--- config.mk ---
export PLATFORM = ihp-sg13g2
export DESIGN_NAME = i2c_byte_master
export DESIGN_NICKNAME = d
export VERILOG_FILES = /design/src/rtl/i2c_byte_master.sv
export SDC_FILE = /design/constraint.sdc
export NUM_CORES = 1
export LEC_CHECK = 0
export BUFFER_PORTS_ARGS = -buffer_cell sg13g2_buf_4
export CORE_ASPECT_RATIO = 1.25
export CORE_MARGIN = 17
export CORE_UTILIZATION = 40
export CTS_CLUSTER_DIAMETER = 100
export DETAILED_ROUTE_END_ITERATION = 10
export GPL_TIMING_DRIVEN = 1
export SYNTH_ARGS = -nofsm -noshare
export SYNTH_HDL_FRONTEND = slang
export SYNTH_SLANG_ARGS = --single-unit
--- constraint.sdc ---
create_clock -name clk_100 -period 2.5 [get_ports clk_100]
set_input_delay 0.125 -clock clk_100 [delete_from_list [all_inputs] [get_ports clk_100]]
set_output_delay 0.125 -clock clk_100 [all_outputs]
set_load 0.01 [all_outputs]
--- src/rtl/i2c_byte_master.sv ---
// i2c_byte_master: single-byte I2C master bit engine.
//   Sequence: START, 7-bit address + R/W, address ACK, one data byte
//   (write or read), data ACK/NACK, STOP. Runs entirely on clk_100; a
//   quarter-period prescaler (QDIV cycles per quarter) paces the SCL slots.
//   The pads are open-drain, so *_oe=1 pulls the line low and 0 releases it.
// Ports:
//   clk_100, rst     clock, async active-high reset
//   start            request; accepted only when idle and not in the done cycle
//   addr, rw, wdata  transaction parameters, captured on accept
//   busy, done       in-flight flag, one-cycle completion pulse
//   ack_err, rdata   slave NACK flag, read byte (held until next accept)
//   scl_oe, sda_oe   pull-low enables
//   scl_i, sda_i     pad levels (scl_i used only with clock stretching)
// Optional feature: define I2C_CLK_STRETCH_EN to let a slave hold SCL low;
//   the quarter ending q1 is extended until scl_i reads high.
module i2c_byte_master #(
  parameter int QDIV = 125
) (
  input  logic       clk_100,
  input  logic       rst,
  input  logic       start,
  input  logic [6:0] addr,
  input  logic       rw,
  input  logic [7:0] wdata,
  output logic       busy,
  output logic       done,
  output logic       ack_err,
  output logic [7:0] rdata,
  output logic       scl_oe,
  output logic       sda_oe,
  input  logic       scl_i,
  input  logic       sda_i
);

  localparam int PW = (QDIV > 1) ? $clog2(QDIV) : 1;

  typedef enum logic [2:0] {
    S_IDLE, S_START, S_ADDR, S_AACK, S_DATA, S_DACK, S_STOP
  } state_t;

  state_t          r_state, w_state_nxt;
  logic [PW-1:0]   r_pre;
  logic [1:0]      r_q;
  logic [2:0]      r_bit;
  logic [7:0]      r_sh;
  logic [7:0]      r_wdata;
  logic            r_rw;
  logic            r_busy, r_done, r_ack_err;
  logic [7:0]      r_rdata;

  logic w_tick, w_hold, w_adv, w_samp, w_last, w_accept, w_slot_low;
  logic w_scl_oe, w_sda_oe;

`ifdef I2C_CLK_STRETCH_EN
  // SCL was released in q1; if the wire is still low a slave is stretching.
  assign w_hold = (r_q == 2'd1) && !scl_i;
`else
  assign w_hold = 1'b0;
  logic w_unused_scl;
  assign w_unused_scl = scl_i;
`endif

  assign w_tick     = (r_pre == PW'(QDIV - 1));
  assign w_adv      = (r_state != S_IDLE) && w_tick && !w_hold;
  assign w_samp     = w_adv && (r_q == 2'd2);
  assign w_last     = w_adv && (r_q == 2'd3);
  // The done cycle still reads IDLE; blocking it gives the one-cycle gap.
  assign w_accept   = (r_state == S_IDLE) && start && !r_done;
  assign w_slot_low = (r_q == 2'd0) || (r_q == 2'd3);

  always_ff @(posedge clk_100 or posedge rst) begin
    if (rst) r_state <= S_IDLE;
    else     r_state <= w_state_nxt;
  end

  always_comb begin
    w_state_nxt = r_state;
    w_scl_oe    = 1'b0;
    w_sda_oe    = 1'b0;
    case (r_state)
      S_IDLE: if (w_accept) w_state_nxt = S_START;
      S_START: begin
        // q0,q1 both released; q2 SDA falls under high SCL; q3 SCL low.
        w_scl_oe = (r_q == 2'd3);
        w_sda_oe = r_q[1];
        if (w_last) w_state_nxt = S_ADDR;
      end
      S_ADDR: begin
        w_scl_oe = w_slot_low;
        w_sda_oe = !r_sh[7];
        if (w_last && (r_bit == 3'd7)) w_state_nxt = S_AACK;
      end
      S_AACK: begin
        w_scl_oe = w_slot_low;
        if (w_last) w_state_nxt = r_ack_err ? S_STOP : S_DATA;
      end
      S_DATA: begin
        w_scl_oe = w_slot_low;
        w_sda_oe = !r_rw && !r_sh[7];
        if (w_last && (r_bit == 3'd7)) w_state_nxt = S_DACK;
      end
      S_DACK: begin
        // Write: slave ACKs. Read: master NACKs by leaving SDA released.
        w_scl_oe = w_slot_low;
        if (w_last) w_state_nxt = S_STOP;
      end
      S_STOP: begin
        // q0 SDA low under low SCL; q1,q2 SCL released; q3 SDA rises.
        w_scl_oe = (r_q == 2'd0);
        w_sda_oe = (r_q != 2'd3);
        if (w_last) w_state_nxt = S_IDLE;
      end
      default: w_state_nxt = S_IDLE;
    endcase
  end

  always_ff @(posedge clk_100 or posedge rst) begin
    if (rst) begin
      r_pre     <= '0;
      r_q       <= 2'd0;
      r_bit     <= 3'd0;
      r_sh      <= 8'd0;
      r_wdata   <= 8'd0;
      r_rw      <= 1'b0;
      r_busy    <= 1'b0;
      r_done    <= 1'b0;
      r_ack_err <= 1'b0;
      r_rdata   <= 8'd0;
    end else begin
      r_done <= 1'b0;
      if (w_accept) begin
        r_busy    <= 1'b1;
        r_ack_err <= 1'b0;
        r_rdata   <= 8'd0;
        r_rw      <= rw;
        r_wdata   <= wdata;
        r_sh      <= {addr, rw};
        r_bit     <= 3'd0;
        r_q       <= 2'd0;
        r_pre     <= '0;
      end else if (r_state != S_IDLE) begin
        // A held tick parks the prescaler at QDIV-1 and retries each cycle.
        if (!w_tick)    r_pre <= r_pre + 1'b1;
        else if (w_adv) r_pre <= '0;
        if (w_adv) r_q <= r_q + 2'd1;
        if (w_samp) begin
          case (r_state)
            S_AACK: if (sda_i) r_ack_err <= 1'b1;
            S_DATA: if (r_rw) r_rdata <= {r_rdata[6:0], sda_i};
            S_DACK: if (!r_rw && sda_i) r_ack_err <= 1'b1;
            default: ;
          endcase
        end
        if (w_last) begin
          case (r_state)
            S_ADDR, S_DATA: begin
              r_bit <= r_bit + 3'd1;
              r_sh  <= {r_sh[6:0], 1'b0};
            end
            S_AACK: begin
              r_sh  <= r_wdata;
              r_bit <= 3'd0;
            end
            S_STOP: begin
              r_done <= 1'b1;
              r_busy <= 1'b0;
            end
            default: ;
          endcase
        end
      end
    end
  end

  assign busy    = r_busy;
  assign done    = r_done;
  assign ack_err = r_ack_err;
  assign rdata   = r_rdata;
  assign scl_oe  = w_scl_oe;
  assign sda_oe  = w_sda_oe;

endmodule
==> flow_metrics.env <==
export IMPL_outcome="complete, no violations"
export IMPL_cp_arrival_ns=1.68
export IMPL_synth_mux_area_fraction_pct=7.88
export IMPL_hold_path_end="r_sh[2]$_DFFE_PP0P_"
export IMPL_grt_busiest_layer="Metal2"
export IMPL_viasPerCell=6.03
export IMPL_fp_row_count=28
export IMPL_start_util_pct=42.1
export IMPL_synth_top_cell_area_share_pct=53.8
export IMPL_grt_metal4_usage_pct=0.473
export IMPL_end_kind="flop"
export IMPL_fp_coreArea_mm2=0.00930
export IMPL_r2r_slack_ns=0.91
export IMPL_num_vias=1635
export IMPL_tritoncts="built"
export IMPL_overflow=0
export IMPL_drive_above_1_share_pct=16.6
export IMPL_synthSimpleGateAreaFrac_pct=20.6
export IMPL_critPathBufInv=1
export IMPL_critPathRequiredTime_ns=2.59
export IMPL_synth_xor_xnor_area_share_pct=1.85
export IMPL_slew_limit_headroom_pct=84.0
export IMPL_cp_max_fo=8
export IMPL_syn_instance_count=221
export IMPL_root_buffer="buf_4"
export IMPL_hp_class="in2reg"
export IMPL_max_cap_violations=0
export IMPL_instances_no_fill=271
export IMPL_cts_sinks=43
export IMPL_dp_slack_ns=0.919
export IMPL_setup_viol=0
export IMPL_drc=0
export IMPL_place_area_mm2=0.00439
export IMPL_dieWidth_um=122
export IMPL_syn_area_per_cell_um2=17.7
export IMPL_drv_fanout=0
export IMPL_yosys_warnings=1
export IMPL_gp_congestion=0.500
export IMPL_metal3_usage_pct=9.06
export IMPL_postCtsSetupBuffers=0
export IMPL_clk_pin_slew_worst_paths_ns=0.04
export IMPL_yosys_top_cells_area="dfrbpq_1 54%, mux2_1 7.9%, nor2_1 4.3%"
export IMPL_die_h_um=145
export IMPL_clock_latency_ns=0.23
export IMPL_comb_power_share_pct=11.0
export IMPL_power_switching_share_pct=17.9
export IMPL_antenna_found_initial=0
export IMPL_synthDistinctLibCells=27
export IMPL_min_from="addr[1]"
export IMPL_well_tap_count=0
export IMPL_reg2reg_to="r_sh[6]$_DFFE_PP0P_"
export IMPL_synth_seq_area_share_pct=53.8
export IMPL_leakage_uw=0.323
export IMPL_tightest_slew_ns=0.402
export IMPL_seq_power_share_pct=70.4
export IMPL_dp_cells=257
export IMPL_finalMaxSlewViolations=0
export IMPL_p_int_uw=1280
export IMPL_worst_ir_drop_vdd_mv=3.09
export IMPL_holdPathStages=3
export IMPL_gr_usage_all_layers_pct=5.50
export IMPL_cts_resized_gates=0
export IMPL_startpoint_type="flop"
export IMPL_synth_fp_nets=242
export IMPL_syn_to_final_growth_pct=16.2
export IMPL_clkPwrFrac_pct=18.6
export IMPL_slowest_delay_ns=0.42
export IMPL_wirelength_um=6530
export IMPL_fmaxAchievable_mhz=627
export IMPL_netlist_area_mm2=0.00391
export IMPL_clock_skew_ns=0.00651
export IMPL_dieArea_mm2=0.0177
export IMPL_setup_tns_ns=0
export IMPL_io_buffers=32
export IMPL_p_sw_uw=278
export IMPL_drt_iter0_drc=99
export IMPL_power_density_mw_per_mm2=342
export IMPL_ant_nets=0
export IMPL_synth_compound_area_share_pct=11.2
export IMPL_rsz0062_at_grt="no"
export IMPL_timing_final_ws_setup_ns=0.906
export IMPL_wl_per_cell_um=24.1
export IMPL_synth_area_leader_cell="dfrbpq_1"
export IMPL_final_nets=289
export IMPL_cts_hold_buffers=0
export IMPL_antenna_cells=0
export IMPL_r2r_start="r_pre[3]$_DFFE_PP0P_"
export IMPL_ys_seq_elements=43
export IMPL_cp_slowest_cell="nor4_2"
export IMPL_cts_buffers=9
export IMPL_crit_family="simple AND/OR/NAND/NOR gates"
export IMPL_worstSetupPathType="reg2reg"
export IMPL_grt_pass1_vias=1725
export IMPL_synth_comb_area_leader="simple AND/OR/NAND/NOR gates"
export IMPL_hold_viol_final=0
export IMPL_grt_max_degree=9
export IMPL_cts_htree_levels=3
export IMPL_final_common_cell="dfrbpq_1"
export IMPL_clk_path_buf_depth=2
export IMPL_finalCritPeriodShare_pct=63.8
export IMPL_use_metal2_pct=13.0
export IMPL_r2r_cells=5
export IMPL_num_io_pins=34
export IMPL_critical_path_cell_chain="nand4_1 -> nor4_2 -> a21oi_2 -> buf_1 -> a221oi_1"
export IMPL_drtPass1Iterations=4
export IMPL_most_common_layout_cells="43 x dfrbpq_1, 41 x buf_4, 23 x nor2_1"
export IMPL_grt_pass1_wl_um=10900
export IMPL_dp_hpwl_um=4970
export IMPL_design_area_mm2=0.00455
export IMPL_fin_crit_ns=1.59
layout make-up:
class / instances / area (um^2)
fillers: 539 / 4750
flip-flops and latches: 43 / 2110
multi-input cells: 152 / 1630
repair buffers: 49 / 588
clock buffers: 9 / 131
inverters: 13 / 70.8
clock inverters: 5 / 27.2
metrics by stage:
step           utilization [%]  power (uW)  hold slack (ns)
4_1_cts                   48.9        1570           0.0672
3_5_place_dp              47.2        1280            0.292
6_report                  48.9        1560           0.0776
3_3_place_gp              47.2        1270            0.290
2_1_floorplan                -        1220            0.244
5_1_grt                   48.9        1630           0.0501
power groups by stage:
stage	Clock (uW)	Sequential [uW]	Combinational (uW)
after floorplan	0	1090	123
after global routing	332	1100	191
final	289	1090	172
after global placement	0	1100	170
after CTS	298	1100	175
after detailed placement	0	1110	174
Yosys cell counts:
cell	n
nor4_2	2
buf_1	10
o21ai_1	11
nor2b_1	5
nand2b_1	9
a21oi_1	9
nand2_1	15
mux2_1	17
a221oi_1	8
nand4_1	3
nor3_2	1
nand3_1	9
a21o_1	3
nor2_1	23
and4_1	2
buf_2	1
nand3b_1	3
a22oi_1	8
buf_4	2
dfrbpq_1	43
or2_1	3
a21oi_2	1
nor3_1	3
xnor2_1	1
xor2_1	4
and2_1	12
inv_1	13
flip-flops by register name (all words and copies together) (netlist names), 2 cells and up:
register,cells
r_sh,8
r_q,2
r_state,3
r_wdata,8
rdata,8
r_bit,3
r_pre,7
per-layer routing:
metal | up-vias | routed length [um] | part of all wire, %
Metal5 | - | 0 | 0
Metal4 | 0 | 112 | 1.7
Metal3 | 17 | 3030 | 46
Metal2 | 727 | 3390 | 52
Metal1 | 891 | - | -
tightest hold or removal path, delay by kind of cell:
family / cells / cell delay, ns
and+or+nand+nor: 1 / 0.06
AOI/OAI and AO/OA: 1 / 0.04
buffers and inverters: 1 / 0.06
kinds of logic after synthesis:
| family | after synthesis |
|---|---|
| buf+inv | 26 |
| mux | 17 |
| xor+xnor | 5 |
| flops | 43 |
| simple gates | 90 |
| compound gates | 40 |
worst max-delay path by stage:
stage	start	end	slack, ns	cells after the start
after global routing	r_pre[2]$_DFFE_PP0P_	r_sh[6]$_DFFE_PP0P_	0.74	5
final	r_pre[3]$_DFFE_PP0P_	r_sh[6]$_DFFE_PP0P_	0.91	5
after detailed placement	r_pre[3]$_DFFE_PP0P_	r_sh[2]$_DFFE_PP0P_	0.92	5
after global placement	r_pre[2]$_DFFE_PP0P_	r_sh[2]$_DFFE_PP0P_	0.93	5
after floorplan	r_pre[3]$_DFFE_PP0P_	r_sh[1]$_DFFE_PP0P_	1.25	5
after CTS	r_pre[2]$_DFFE_PP0P_	r_sh[2]$_DFFE_PP0P_	0.90	5
No activity file was read; power rests on OpenSTA's default activity.
